--- src/rtl/dram_pattern_tester_if.sv ---
// Bus-request bundle between the DRAM pattern tester (master) and the DRAM
// wrapper (slave). Signal names are as seen from the tester side.
interface dram_pattern_tester_if #(
    parameter int WORD_SIZE = 256
) ();
    logic                 cyc_o;
    logic                 stb_o;
    logic                 we_o;
    logic [31:0]          addr_o;
    logic [WORD_SIZE-1:0] data_o;
    logic [WORD_SIZE-1:0] data_i;
    logic                 ack_i;

    modport master (
        output cyc_o, stb_o, we_o, addr_o, data_o,
        input  data_i, ack_i
    );

    modport slave (
        input  cyc_o, stb_o, we_o, addr_o, data_o,
        output data_i, ack_i
    );
endinterface

--- src/rtl/dram_pattern_tester.sv ---
// DRAM pattern tester: after calibration it writes an address-derived pattern
// to NUM_WORDS words, reads them back and compares, reporting pass/fail.
// Optional build macro TESTER_LOOP_EN: clean passes repeat automatically and
// err_count_o shows the number of clean passes instead of the mismatch count.
module dram_pattern_tester #(
    parameter int          WORD_SIZE      = 256,
    parameter int          ADDR_WIDTH     = 25,
    parameter int          NUM_WORDS      = 1024,
    parameter int          START_DELAY    = 1000,
    parameter int          TIMEOUT_CYCLES = 65535,
    parameter logic [31:0] SEED           = 32'hA5A5_0000
) (
    input  logic                  sys_clk,
    input  logic                  rst_n,
    input  logic                  initialized_i,
    input  logic                  start_i,
    dram_pattern_tester_if.master bus,
    output logic                  busy_o,
    output logic                  pass_o,
    output logic                  fail_o,
    output logic                  timeout_o,
    output logic [15:0]           err_count_o,
    output logic [ADDR_WIDTH-1:0] first_err_addr_o
);
    localparam int LANES = WORD_SIZE / 32;
    localparam logic [ADDR_WIDTH-1:0] LAST_IDX = ADDR_WIDTH'(NUM_WORDS - 1);
    localparam logic [15:0]           TMO_LAST = 16'(TIMEOUT_CYCLES - 1);
    localparam logic [15:0]           DELAY_LD = 16'(START_DELAY);

    typedef enum logic [2:0] {
        S_IDLE, S_DELAY, S_WRITE, S_WAIT_WRITE, S_READ, S_WAIT_READ, S_CHECK, S_DONE
    } state_t;

    // Lane k of word idx carries SEED ^ (idx*LANES + k), wrapping at 32 bits.
    function automatic logic [WORD_SIZE-1:0] pattern(input logic [ADDR_WIDTH-1:0] idx);
        logic [WORD_SIZE-1:0] w;
        logic [31:0]          base;
        base = 32'(idx) * 32'(LANES);
        w    = '0;
        for (int k = 0; k < LANES; k++) begin
            w[32*k +: 32] = SEED ^ (base + 32'(k));
        end
        return w;
    endfunction

    state_t                state_q, state_d;
    logic [15:0]           delay_q, delay_d;
    logic [15:0]           tmo_q, tmo_d;
    logic [ADDR_WIDTH-1:0] idx_q, idx_d;
    logic                  cyc_q, cyc_d, stb_q, stb_d, we_q, we_d;
    logic [31:0]           addr_q, addr_d;
    logic [WORD_SIZE-1:0]  data_q, data_d;
    logic [WORD_SIZE-1:0]  rdata_q;
    logic                  busy_q, busy_d, pass_q, pass_d, fail_q, fail_d;
    logic                  timeout_q, timeout_d;
    logic [15:0]           err_q, err_d;
    logic [ADDR_WIDTH-1:0] ferr_q, ferr_d;
    logic [15:0]           loop_q, loop_d;

    // Next-state and next-output logic for the test sequencer.
    always_comb begin
        state_d   = state_q;
        delay_d   = delay_q;
        tmo_d     = tmo_q;
        idx_d     = idx_q;
        cyc_d     = cyc_q;
        stb_d     = stb_q;
        we_d      = we_q;
        addr_d    = addr_q;
        data_d    = data_q;
        busy_d    = busy_q;
        pass_d    = pass_q;
        fail_d    = fail_q;
        timeout_d = timeout_q;
        err_d     = err_q;
        ferr_d    = ferr_q;
        loop_d    = loop_q;

        case (state_q)
            S_IDLE: begin
                if (initialized_i) begin
                    delay_d = DELAY_LD;
                    state_d = S_DELAY;
                end
            end
            S_DELAY: begin
                if (delay_q <= 16'd1) begin
                    state_d   = S_WRITE;
                    idx_d     = '0;
                    err_d     = '0;
                    ferr_d    = '0;
                    loop_d    = '0;
                    busy_d    = 1'b1;
                    pass_d    = 1'b0;
                    fail_d    = 1'b0;
                    timeout_d = 1'b0;
                end else begin
                    delay_d = delay_q - 16'd1;
                end
            end
            S_WRITE, S_READ: begin
                // Bus stays idle this cycle; the request is registered on exit.
                cyc_d  = 1'b1;
                stb_d  = 1'b1;
                we_d   = (state_q == S_WRITE);
                addr_d = 32'(idx_q) << 7;
                if (state_q == S_WRITE) begin
                    data_d = pattern(idx_q);
                end
                tmo_d   = '0;
                state_d = (state_q == S_WRITE) ? S_WAIT_WRITE : S_WAIT_READ;
            end
            S_WAIT_WRITE, S_WAIT_READ: begin
                if (bus.ack_i) begin
                    cyc_d = 1'b0;
                    stb_d = 1'b0;
                    we_d  = 1'b0;
                    if (state_q == S_WAIT_READ) begin
                        state_d = S_CHECK;
                    end else if (idx_q == LAST_IDX) begin
                        idx_d   = '0;
                        state_d = S_READ;
                    end else begin
                        idx_d   = idx_q + 1'b1;
                        state_d = S_WRITE;
                    end
                end else if (tmo_q == TMO_LAST) begin
                    cyc_d     = 1'b0;
                    stb_d     = 1'b0;
                    we_d      = 1'b0;
                    timeout_d = 1'b1;
                    state_d   = S_DONE;
                end else begin
                    tmo_d = tmo_q + 16'd1;
                end
            end
            S_CHECK: begin
                if (rdata_q != pattern(idx_q)) begin
                    if (err_q != 16'hFFFF) begin
                        err_d = err_q + 16'd1;
                    end
                    if (err_q == 16'd0) begin
                        ferr_d = idx_q;
                    end
                end
                if (idx_q == LAST_IDX) begin
                    state_d = S_DONE;
                end else begin
                    idx_d   = idx_q + 1'b1;
                    state_d = S_READ;
                end
            end
            S_DONE: begin
`ifdef TESTER_LOOP_EN
                if (!fail_q) begin
                    // Clean pass: go straight into another write sweep.
                    state_d = S_WRITE;
                    idx_d   = '0;
                    err_d   = '0;
                    ferr_d  = '0;
                    busy_d  = 1'b1;
                    pass_d  = 1'b0;
                    fail_d  = 1'b0;
                end else if (start_i) begin
                    delay_d = DELAY_LD;
                    state_d = S_DELAY;
                end
`else
                if (start_i) begin
                    delay_d = DELAY_LD;
                    state_d = S_DELAY;
                end
`endif
            end
            default: state_d = S_IDLE;
        endcase

        // Verdict is computed once, on the transition into DONE.
        if (state_d == S_DONE && state_q != S_DONE) begin
            busy_d = 1'b0;
            pass_d = (err_d == 16'd0) && !timeout_d;
            fail_d = !((err_d == 16'd0) && !timeout_d);
            if ((err_d == 16'd0) && !timeout_d) begin
                loop_d = loop_q + 16'd1;
            end
        end

        // Losing calibration aborts everything and waits for it to return.
        if (!initialized_i && state_q != S_IDLE) begin
            state_d   = S_IDLE;
            cyc_d     = 1'b0;
            stb_d     = 1'b0;
            we_d      = 1'b0;
            busy_d    = 1'b0;
            pass_d    = 1'b0;
            fail_d    = 1'b0;
            timeout_d = 1'b0;
            err_d     = '0;
            ferr_d    = '0;
            loop_d    = '0;
        end
    end

    // State and output registers.
    always_ff @(posedge sys_clk or negedge rst_n) begin
        if (!rst_n) begin
            state_q   <= S_IDLE;
            delay_q   <= '0;
            tmo_q     <= '0;
            idx_q     <= '0;
            cyc_q     <= 1'b0;
            stb_q     <= 1'b0;
            we_q      <= 1'b0;
            addr_q    <= '0;
            data_q    <= '0;
            busy_q    <= 1'b0;
            pass_q    <= 1'b0;
            fail_q    <= 1'b0;
            timeout_q <= 1'b0;
            err_q     <= '0;
            ferr_q    <= '0;
            loop_q    <= '0;
        end else begin
            state_q   <= state_d;
            delay_q   <= delay_d;
            tmo_q     <= tmo_d;
            idx_q     <= idx_d;
            cyc_q     <= cyc_d;
            stb_q     <= stb_d;
            we_q      <= we_d;
            addr_q    <= addr_d;
            data_q    <= data_d;
            busy_q    <= busy_d;
            pass_q    <= pass_d;
            fail_q    <= fail_d;
            timeout_q <= timeout_d;
            err_q     <= err_d;
            ferr_q    <= ferr_d;
            loop_q    <= loop_d;
        end
    end

    // Read data is captured on the acknowledging cycle for the CHECK compare.
    always_ff @(posedge sys_clk) begin
        if (state_q == S_WAIT_READ && bus.ack_i) begin
            rdata_q <= bus.data_i;
        end
    end

    assign bus.cyc_o        = cyc_q;
    assign bus.stb_o        = stb_q;
    assign bus.we_o         = we_q;
    assign bus.addr_o       = addr_q;
    assign bus.data_o       = data_q;
    assign busy_o           = busy_q;
    assign pass_o           = pass_q;
    assign fail_o           = fail_q;
    assign timeout_o        = timeout_q;
    assign first_err_addr_o = ferr_q;
`ifdef TESTER_LOOP_EN
    assign err_count_o      = loop_q;
`else
    assign err_count_o      = err_q;
`endif
endmodule

--- src/flat_wrapper.sv ---
// flat-port wrapper written by rule: the top's interface ports become plain ports
module dram_pattern_tester_flat 
#(
    parameter int          WORD_SIZE      = 256,
    parameter int          ADDR_WIDTH     = 25,
    parameter int          NUM_WORDS      = 1024,
    parameter int          START_DELAY    = 1000,
    parameter int          TIMEOUT_CYCLES = 65535,
    parameter logic [31:0] SEED           = 32'hA5A5_0000
)
  (sys_clk, rst_n, initialized_i, start_i, busy_o, pass_o, fail_o, timeout_o, err_count_o, first_err_addr_o, bus_cyc_o, bus_stb_o, bus_we_o, bus_addr_o, bus_data_o, bus_data_i, bus_ack_i);
  dram_pattern_tester_if #(.WORD_SIZE(WORD_SIZE)) bus_i ();
  input  logic sys_clk;
  input  logic rst_n;
  input  logic initialized_i;
  input  logic start_i;
  output logic busy_o;
  output logic pass_o;
  output logic fail_o;
  output logic timeout_o;
  output logic [15:0] err_count_o;
  output logic [ADDR_WIDTH-1:0] first_err_addr_o;
  output wire logic [$bits(bus_i.cyc_o)-1:0] bus_cyc_o;
  output wire logic [$bits(bus_i.stb_o)-1:0] bus_stb_o;
  output wire logic [$bits(bus_i.we_o)-1:0] bus_we_o;
  output wire logic [$bits(bus_i.addr_o)-1:0] bus_addr_o;
  output wire logic [$bits(bus_i.data_o)-1:0] bus_data_o;
  input wire logic [$bits(bus_i.data_i)-1:0] bus_data_i;
  input wire logic [$bits(bus_i.ack_i)-1:0] bus_ack_i;
  assign bus_cyc_o = bus_i.cyc_o;
  assign bus_stb_o = bus_i.stb_o;
  assign bus_we_o = bus_i.we_o;
  assign bus_addr_o = bus_i.addr_o;
  assign bus_data_o = bus_i.data_o;
  assign bus_i.data_i = bus_data_i;
  assign bus_i.ack_i = bus_ack_i;
  dram_pattern_tester #(.WORD_SIZE(WORD_SIZE), .ADDR_WIDTH(ADDR_WIDTH), .NUM_WORDS(NUM_WORDS), .START_DELAY(START_DELAY), .TIMEOUT_CYCLES(TIMEOUT_CYCLES), .SEED(SEED)) u_core (.sys_clk(sys_clk), .rst_n(rst_n), .initialized_i(initialized_i), .start_i(start_i), .bus(bus_i), .busy_o(busy_o), .pass_o(pass_o), .fail_o(fail_o), .timeout_o(timeout_o), .err_count_o(err_count_o), .first_err_addr_o(first_err_addr_o));
endmodule
--- config.mk ---
export PLATFORM = asap7
export DESIGN_NAME = dram_pattern_tester_flat
export DESIGN_NICKNAME = d
export VERILOG_FILES = /design/src/rtl/dram_pattern_tester_if.sv /design/src/rtl/dram_pattern_tester.sv /design/src/flat_wrapper.sv
export SDC_FILE = /design/constraint.sdc
export NUM_CORES = 1
export LEC_CHECK = 0
export ABC_AREA = 1
export ABC_CLOCK_PERIOD_IN_PS = 510
export BUFFER_PORTS_ARGS = -buffer_cell BUFx2_ASAP7_75t_R
export CAP_MARGIN = 20
export CORE_AREA = 1.2 1.2 32.4 32.6
export CORNER = TC
export DETAILED_ROUTE_END_ITERATION = 7
export DIE_AREA = 0 0 33.6 33.8
export HOLD_SLACK_MARGIN = 15.0
export PLACE_DENSITY = 0.66
export SLEW_MARGIN = 30
export SYNTH_ARGS = -nofsm -noshare
export SYNTH_HDL_FRONTEND = slang
export SYNTH_SLANG_ARGS = --single-unit
export TNS_END_PERCENT = 5
--- constraint.sdc ---
# times in ps, capacitances in fF
create_clock -name sys_clk -period 510 [get_ports sys_clk]
set_input_delay 25.5 -clock sys_clk [delete_from_list [all_inputs] [get_ports sys_clk]]
set_output_delay 25.5 -clock sys_clk [all_outputs]
set_load 0.5 [all_outputs]
* Yosys cells after proc, flatten, opt, wreduce, memory -nomap -nowiden
Index checks and enable logic that the tools add are counted.
** Word-level totals
- Register bits after elaboration :: 639
- Bits of input ports :: 261
- Output and inout port bits :: 336
** Cells by class
- Add/subtract/negate cells :: 11
- Order comparisons :: 1
- Equality and inequality tests :: 26
- Multiplexer cells :: 54
- Bitwise logic cells :: 8
- Reductions and logical operators :: 27
** Operator list (number)
- $ne A256 B256 Y1 :: 1
- $mux W25 :: 8
- $mux W16 :: 9
- $add A28 B3 Y29 const B :: 4
- $pmux W25 S3 :: 1
- $pmux W16 S2 :: 2
- $add A28 B2 Y29 const B :: 2
- $not A8 Y8 :: 7
- $pmux W25 S2 :: 1
- $pmux W16 S3 :: 1
- $add A16 B1 Y16 const B :: 2
- $logic_not A16 Y1 :: 2
- $add A28 B1 Y29 const B :: 1
- $mux W3 :: 9
- $add A25 B1 Y25 const B :: 1
- $eq A25 B10 Y1 const B :: 1
- $reduce_bool A3 Y1 :: 7
- $mux W1 :: 18
- $pmux W3 S6 :: 1
- $eq A16 B16 Y1 const B :: 1
- $le A16 B1 Y1 const B :: 1
- $ne A16 B16 Y1 const B :: 1
- $ne A2 B2 Y1 const B :: 8
- $sub A16 B1 Y16 const B :: 1
- other kinds (19) :: 37

* Logic depth before layout (Yosys ltp)
Gate-level depths: netlist (run 1).
- Word-level depth :: 10
- Mapped depth :: 19

* Worst setup path before layout (run 1)
Ideal clock, no wire load.
- Path kind :: reg2reg
- Start :: reg u_core.idx_q[7]
- End :: reg u_core.ferr_q[15], in the netlist u_core.first_err_addr_o[15]
- Library setup time :: 26.9 ps
- Arrival time :: 396.0 ps
- Required time :: 483.1 ps
- Setup slack :: 87.0 ps
- Cell stages (with the launch flop) :: 17
- Path buffers :: 3
- Clock period less this slack :: 423.0 ps
- Cells stage by stage :: DFFASRHQNx1 BUFx6f XNOR2x2 NAND2x1 NOR2x1 NAND2x1 NOR2x1 NAND2x1 NOR2x1 NAND2x2 OA211x2 NOR2x1 AO21x1 BUFx6f BUFx6f OR3x1 OAI21x1
** Between the ends
- Longest elaborated chain between the ends :: 5
** RTL lines
- start, declared :: line dram_pattern_tester.sv:49 : logic [ADDR_WIDTH-1:0] idx_q, idx_d;
- start signal, assigned :: line dram_pattern_tester.sv:227 : idx_q <= idx_d;
- $add A28 B1 Y29, or another cell as far along :: line dram_pattern_tester.sv:41 : w[32*k +: 32] = SEED ^ (base + 32'(k));
- $not A8 Y8 (no source line)
- $ne A256 B256 Y1 * :: line dram_pattern_tester.sv:138 : if (rdata_q != pattern(idx_q)) begin
- $ne A3 B1 Y1 (no source line) *
- $reduce_and A4 Y1 (no source line) *
- end signal, assigned :: line dram_pattern_tester.sv:238 : ferr_q <= ferr_d;
- end, declared :: line dram_pattern_tester.sv:57 : logic [ADDR_WIDTH-1:0] ferr_q, ferr_d;
Every way passes the cells marked *; elsewhere a longest branch is shown, timed or not.
A chain may end at the register's enable or synchronous reset.

* Final worst setup path (run 1)
- Start :: reg u_core.idx_q[22]
- End :: reg u_core.pass_q, in the netlist u_core.pass_o
** Between the ends
- Longest elaborated chain between the ends :: 9
** RTL lines
- $add A28 B1 Y29, or another cell as far along :: line dram_pattern_tester.sv:41
- $not A8 Y8 (no source line) or $mux W3 (tied branches)
- $ne A256 B256 Y1 or $mux W3 (tied branches) :: line dram_pattern_tester.sv:138, dram_pattern_tester.sv:118
- $mux W16 or $mux W3 (tied branches) :: line dram_pattern_tester.sv:138, dram_pattern_tester.sv:114
- $pmux W16 S2 or $pmux W3 S6 (tied branches) :: line dram_pattern_tester.sv:79 : case (state_q)
- $logic_not A16 Y1 or $eq A3 B3 Y1 (tied branches) :: line dram_pattern_tester.sv:181, dram_pattern_tester.sv:179
- $logic_and A1 B1 Y1 (on tied branches) :: line dram_pattern_tester.sv:181, dram_pattern_tester.sv:179
- $mux W1 or $reduce_bool A3 Y1 (tied branches)
- $mux W1 or $reduce_and A2 Y1 (tied branches)
- end signal, assigned :: line dram_pattern_tester.sv:234 : pass_q <= pass_d;
- end, declared :: line dram_pattern_tester.sv:54 : logic busy_q, busy_d, pass_q, pass_d, fail_q, fail_d;
Several ways; a longest one is shown, not always the timed one.

==> results of run 1 <==
## Yosys cell counts (4+ instances only)
library cell	number	area, sq um
INVx2	13	0.758
INVx1	240	10.5
NAND2x1	662	57.9
OA211x2	6	0.700
AND4x1	15	1.53
XNOR2x1	28	4.90
XOR2x2	134	21.5
NOR3x1	17	2.73
OA21x2	256	26.1
BUFx3	6	0.525
AO21x1	125	10.9
OAI21x1	83	9.68
BUFx6f	29	4.23
NAND2x2	11	1.60
XNOR2x2	147	23.6
OR4x1	4	0.408
DFFASRHQNx1	158	59.9
XOR2x1	30	5.25
OR3x1	45	3.94
BUFx4f	4	0.467
AND5x1	6	0.700
AOI21x1	43	5.02
AND2x2	79	6.91
NOR2x1	489	42.8
AND3x1	94	8.22
BUFx12f	20	5.25
NAND3x1	27	4.33
NOR2x2	12	1.75
DFFHQNx1	256	74.6
OR2x2	7	0.612
BUFx2	321	23.4
## state kept, by name, summed over array words and instances (netlist names)
| signal | flops |
|---|---|
| u_core.pass_o | 1 |
| u_core.fail_o | 1 |
| u_core.tmo_q | 16 |
| u_core.bus.cyc_o | 1 |
| u_core.first_err_addr_o | 25 |
| u_core.bus.data_o | 26 |
| u_core.busy_o | 1 |
| u_core.delay_q | 16 |
| u_core.err_count_o | 16 |
| u_core.idx_q | 25 |
| u_core.rdata_q | 256 |
| u_core.state_q | 3 |
| u_core.bus.addr_o | 25 |
| u_core.bus.we_o | 1 |
| u_core.timeout_o | 1 |
## power by group through the flow
stage | registers (mW) | clock network (mW) | logic, mW
global placement | 0.969 | 0 | 0.351
detailed placement | 0.969 | 0 | 0.353
finish | 0.944 | 0.821 | 0.517
floorplan | 0.955 | 0 | 0.272
CTS | 0.944 | 0.822 | 0.454
global route | 0.945 | 0.853 | 0.539
## kinds of logic (layout without fill, tap and decap cells)
| group | after synthesis | in the layout | synth area share [%] |
|---|---|---|---|
| and+or+nand+nor | 1473 | 1473 | 31.8 |
| other | 2 | 193 | 0.0207 |
| xor gates and xnor gates | 339 | 339 | 13.1 |
| DFF | 414 | 414 | 31.8 |
| AOI/OAI and AO/OA | 519 | 519 | 12.6 |
| buffers and inverters | 635 | 2163 | 10.7 |
## worst paths after layout
check	end	slack, ps	depth (start not counted)
hold reg to reg	u_core.first_err_addr_o[9]$_DFFE_PN0P_	56	1
min in group asynchronous	u_core.err_count_o[3]$_DFF_PN0_	34	7
setup / recovery	u_core.pass_o$_DFFE_PN0P_	10	18
max in group asynchronous	u_core.bus.addr_o[11]$_DFFE_PN0P_	356	8
hold / removal	u_core.rdata_q[181]$_DFFE_PP_	19	6
setup reg to reg	u_core.pass_o$_DFFE_PN0P_	10	18
## final cells by class
type,count,area (sq um)
Fill cell,4917,411
Multi-Input combinational cell,2331,243
Timing Repair Buffer,1865,139
Sequential cell,414,135
Inverter,254,11.4
Clock buffer,37,10.7
Tie cell,193,8.44
Tap cell,288,8.40
Clock inverter,7,0.583
## per-stage QoR
stage / setup slack (ps) / cells
floorplan: 87.0 / 3573
global placement: 22.4 / 4113
detailed placement: 19.9 / 4113
CTS: 13.5 / 4989
global route: -4.30 / 5389
finish: 10.0 / 5389
## per-layer routing
layer	wire length, um	track usage (%)	vias up
M7	0	0	-
M6	5	0	0
M5	532	2.76	4
M4	1580	4.17	544
M3	6790	26.5	2599
M2	4980	30.8	19600
M1	-	-	13400
## worst max-delay path, delay by kind of cell (launching register included)
family / cells / cell delay (ps)
and+or+nand+nor: 13 / 252
buffers and inverters: 2 / 67
DFF: 1 / 67
xor gates and xnor gates: 1 / 47
AOI/OAI and AO/OA: 2 / 31
## timing repair
item / CTS / global route
hold endpoints to repair: 346 / 217
hold buffers: 832 / 400
setup endpoints to repair: 0 / 22
==> key figures, run 1 <==
STA
  – Period minus WS final: 500 ps
  – RSZ-0062 raised after global routing: true
  – Worst rel slew slack: 34.1%
  – Hold Slack: 19.5 ps
  – Setup Skew: 15.0 ps
  – # setup viols final: 0
  – Final Hold Viols: 0
  – Max Transition Viols Final: 0
  – Slew @ Worst Pin: 211 ps
  – Tcrit/Tclk final: 98.0%
  – F_max: 2.00 GHz
  – Fin Setup TNS: 0 ps

Synthesis
  – Async SR Flop Fraction: 38.2%
  – Yosys cell types: 42
  – Syn. warnings: 1
  – Post-Syn Area: 423 sq um
  – Main synth FF type: DFFHQNx1
  – Sequential area share after synthesis: 31.8%
  – Flops & latches, synth: 414
  – Syn Area/Cell: 0.125 sq um
  – Syn Inst Count: 3,382

Pwr
  – Pwr Density: 4100 mW/mm^2
  – Switching portion of total power: 28.1%
  – P_int: 1.64 mW
  – Comb pwr share: 22.7%
  – Overall power: 2.28 mW
  – Share of power burned in registers: 41.4%
  – VDD IR max: 3200 uV
  – Clk network pwr share: 36.0%
  – Lkg Pwr: 543 nW
  – P_sw: 642 uW

Clock network
  – Setup bufs post-CTS: 0
  – Insertion delay to the later sink of the worst-skew pair: 104 ps
  – Root buffer cell: BUFx8
  – TritonCTS clock tree: built
  – TritonCTS Buffers: 25
  – H-Tree Depth: 1
  – Clk slew on worst S/H paths: 19 ps
  – Max clock buf depth: 3
  – Clock sinks: 414

Drt
  – Via-per-instance ratio: 6.72
  – Routed wire length: 13,900 um
  – Avg WL per Cell: 2.58 um
  – Pre-Repair DR Iteration Count: 4
  – DRC viols: 0
  – DR iter-0 viols: 602
  – Routed vias: 36,200
  – Post-route ant nets: 0

Worst setup path
  – Crit path max-delay cell type: DFFASRHQNx1
  – CP max stage delay: 67 ps
  – Startpoint types: register
  – Critical path arrival: 586 ps
  – Crit-path most repeated cell: NAND2x1
  – Worst path cell trace: BUFx6f > XOR2x2 > NOR2x1 > NAND2x1 > NOR2x1 > NAND2x1 > NOR2x1 > NAND2x1 > NOR2x2 > NAND2x2 > BUFx3 > NOR2x2 > AOI21x1 > NOR2x1 > NAND2x1 > NOR3x1 > NAND2x1 > OAI21x1
  – WS Path Type: reg2reg
  – Req. time, crit path: 596 ps
  – CP Capture Type: register
  – Worst-path fanout max: 18
  – Worst setup path startpoint: u_core.idx_q[22]$_DFFE_PN0P_
  – RR Startpoint: u_core.idx_q[22]$_DFFE_PN0P_

Final layout
  – Post-route design area: 556 sq um
  – Share of layout cells above drive strength 1: 50.5%
  – Layout net count: 5,345
  – Commonest cells after routing, fill and taps aside: BUFx2 (1,793), NAND2x1 (662), NOR2x1 (489)
  – Area growth syn-to-layout: 31.6%
  – Antenna diodes: 0
  – Post-layout util: 57.5%
  – Commonest non-fill, non-tap cell in the layout: BUFx2

GRT
  – Number of global-route vias before repair: 30,600
  – First-pass GRT wire length: 18,500 um
  – Global router's overall resource usage: 13.2%
  – Largest net degree at the start of global routing: 143
  – Grt total ovfl: 0

Floorplan
  – Die Ht: 33.8 um
  – Die footprint: 0.00114 sq mm
  – Row Count: 115
  – Initial Utilization: 43.7%
  – IO Pins: 597
  – Core ar.: 967 sq um
  – Die Wd: 33.6 um

Status
  – Status: finished, final reports clean

Placement
  – IO buf count: 561
  – Placed cell areas: 455 sq um
  – DP HPWL: 9790 um
  – GPL Wtd Cong: 0.637

Hold path
  – Hold Path Class: in2reg
  – Hold path start: bus_data_i[181]

Run
  – Max_cap viols: 0
No activity file was read; power rests on OpenSTA's default activity.
==> run 2: changes to the inputs <==
--- a/config.mk
+++ b/config.mk
@@ -11,10 +11,11 @@
 export CAP_MARGIN = 20
 export CORE_AREA = 1.2 1.2 32.4 32.6
 export CORNER = TC
+export CTS_CLUSTER_DIAMETER = 20
 export DETAILED_ROUTE_END_ITERATION = 7
 export DIE_AREA = 0 0 33.6 33.8
 export HOLD_SLACK_MARGIN = 15.0
-export PLACE_DENSITY = 0.66
+export PLACE_DENSITY_LB_ADDON = 0.15
 export SLEW_MARGIN = 30
 export SYNTH_ARGS = -nofsm -noshare
 export SYNTH_HDL_FRONTEND = slang
==> run 2 against run 1 <==
Power down 1.3%. Combinational power down 0.8%. Register-to-register slack better by 12 ps. Fmax up 2.6%. Routed wire length down 1.5%. Die area unchanged. Highest routed layer is now M5.
==> key figures, run 2 (synthesized netlist as in run 1, its figures left out) <==
GRT
  – M4 usage: 3.23%
  – Number of global-route vias before repair: 30,200
  – M2 Track Usage GR: 31.9%
  – Grt total ovfl: 0
  – Grt M3 use: 26.2%
  – GRT busiest layer: M2
  – Largest net degree at the start of global routing: 90
  – First-pass GRT wire length: 18,300 um
  – Global router's overall resource usage: 13.1%

Floorplan
  – Core ar.: 967 sq um
  – IO Pins: 597
  – Die Ht: 33.8 um
  – Row Count: 115
  – Die Wd: 33.6 um
  – Die footprint: 0.00114 sq mm
  – Initial Utilization: 43.7%

Final layout
  – Layout net count: 5,330
  – Max FFs per register: 256
  – Antenna diodes: 0
  – Largest Register: u_core.rdata_q
  – Non-Filler Instances: 5,375
  – Area growth syn-to-layout: 31.2%
  – Share of layout cells above drive strength 1: 50.4%
  – Commonest non-fill, non-tap cell in the layout: BUFx2
  – Commonest cells after routing, fill and taps aside: BUFx2 (1,769), NAND2x1 (662), NOR2x1 (489)
  – Post-layout util: 57.4%

Worst setup path
  – Worst setup path startpoint: u_core.idx_q[8]$_DFFE_PN0P_
  – Critical path arrival: 579 ps
  – CP Capture Type: register
  – Req. time, crit path: 601 ps
  – FF-to-FF path depth: 18
  – Reg2reg end: u_core.pass_o$_DFFE_PN0P_
  – Worst R2R Setup Slack: 23 ps
  – RR Startpoint: u_core.idx_q[8]$_DFFE_PN0P_
  – Startpoint types: register
  – WS Path Type: reg2reg
  – Worst-path fanout max: 15

Status
  – Status: finished, final reports clean

Drt
  – Via-per-instance ratio: 6.67
  – DRC viols: 0
  – Avg WL per Cell: 2.54 um
  – DR iter-0 viols: 627
  – Routed wire length: 13,700 um
  – Pre-Repair DR Iteration Count: 4
  – Post-route ant nets: 0
  – Routed vias: 35,900

STA
  – Fin Setup TNS: 0 ps
  – RSZ-0062 raised after global routing: false
  – Worst rel slew slack: 26.1%
  – Final Hold Viols: 0
  – # setup viols final: 0
  – F_max: 2.05 GHz
  – Slew @ Worst Pin: 236 ps
  – Period minus WS final: 487 ps
  – Max Transition Viols Final: 0
  – Tcrit/Tclk final: 95.6%
  – Hold Slack: 18.6 ps
  – Setup Skew: 13.7 ps

Clock network
  – Clock sinks: 414
  – H-Tree Depth: 1
  – Clk slew on worst S/H paths: 16 ps
  – Setup bufs post-CTS: 0
  – Insertion delay to the later sink of the worst-skew pair: 104 ps
  – Max clock buf depth: 3
  – TritonCTS Buffers: 24
  – Root buffer cell: BUFx8
  – TritonCTS clock tree: built

Hold path
  – Hold path cells: 6
  – Hold Path Class: in2reg
  – Hold endpoint: u_core.rdata_q[144]$_DFFE_PP_
  – Hold path start: bus_data_i[144]

Run
  – Max_cap viols: 0

Placement
  – # placed instances: 4,121
  – GPL Wtd Cong: 0.638
  – IO buf count: 561
  – DP HPWL: 10,000 um

Pwr
  – Lkg Pwr: 542 nW
  – Pwr Density: 4060 mW/mm^2
  – VDD IR max: 3400 uV
  – Overall power: 2.25 mW
-- run 2: cell count changes in the layout (fill, tap and decap cells not counted), moves of 2 or more --
cell	change
BUFx24	-2
INVx4	+2
BUFx6f	-8
BUFx3	+14
BUFx10	+3
BUFx2	-24
-- run 2: per-layer routing --
layer | part of all wire [%] | wire [um] | vias to the layer above
M4 | 9.9 | 1350 | 517
M5 | 3.6 | 496 | 0
M6 | 0 | 0 | 0
M3 | 48 | 6590 | 2419
M2 | 38 | 5240 | 19500
M7 | 0 | 0 | -
M1 | - | - | 13400
-- run 2: worst max path at each step --
stage / endpoint / slack [ps] / depth (start not counted)
after floorplan: u_core.first_err_addr_o[15]$_DFFE_PN0P_ / 87 / 16
after global placement: u_core.first_err_addr_o[15]$_DFFE_PN0P_ / 35 / 15
after detailed placement: u_core.first_err_addr_o[18]$_DFFE_PN0P_ / 31 / 15
after CTS: u_core.first_err_addr_o[24]$_DFFE_PN0P_ / 22 / 15
after global routing: u_core.first_err_addr_o[0]$_DFFE_PN0P_ / 9 / 15
final: u_core.pass_o$_DFFE_PN0P_ / 23 / 18
-- run 2: what timing repair did --
action                                  in CTS  in global routing
endpoints found under the setup margin       0                  7
gates resized for setup                      0                  1
hold buffers                               835                374
hold endpoints to repair                   325                217
-- run 2: cell type report --
class / instances / area (sq um)
Fill cell: 5220 / 413
Multi-Input combinational cell: 2331 / 243
Timing Repair Buffer: 1851 / 138
Sequential cell: 414 / 135
Inverter: 254 / 11.3
Clock buffer: 35 / 10.1
Tie cell: 193 / 8.44
Tap cell: 288 / 8.40
Clock inverter: 9 / 0.802
-- run 2: report_power, final --
group / switching, mW / internal, mW
Sequential: 0.0580 / 0.883
Combinational: 0.212 / 0.300
Clock: 0.367 / 0.431
-- run 2: metrics by stage --
step           cell area, sq um  setup WS (ps)
2_1_floorplan               431           87.0
3_3_place_gp                455           34.8
3_5_place_dp                455           30.5
4_1_cts                     527           21.7
5_1_grt                     555           9.44
6_report                    555           22.5
-- run 2: critical path: stages (launching register included) --
cell and delay (ps):
DFFASRHQNx1 65, BUFx6f 30, XOR2x2 48, NOR2x1 17
NAND2x1 18, NOR2x1 15, NAND2x1 22, NOR2x1 16
NAND2x1 19, NOR2x2 22, NAND2x2 34, BUFx3 39
NOR2x2 16, AOI21x1 18, NOR2x1 14, NAND2x1 17
NOR3x1 15, NAND2x1 18, OAI21x1 11
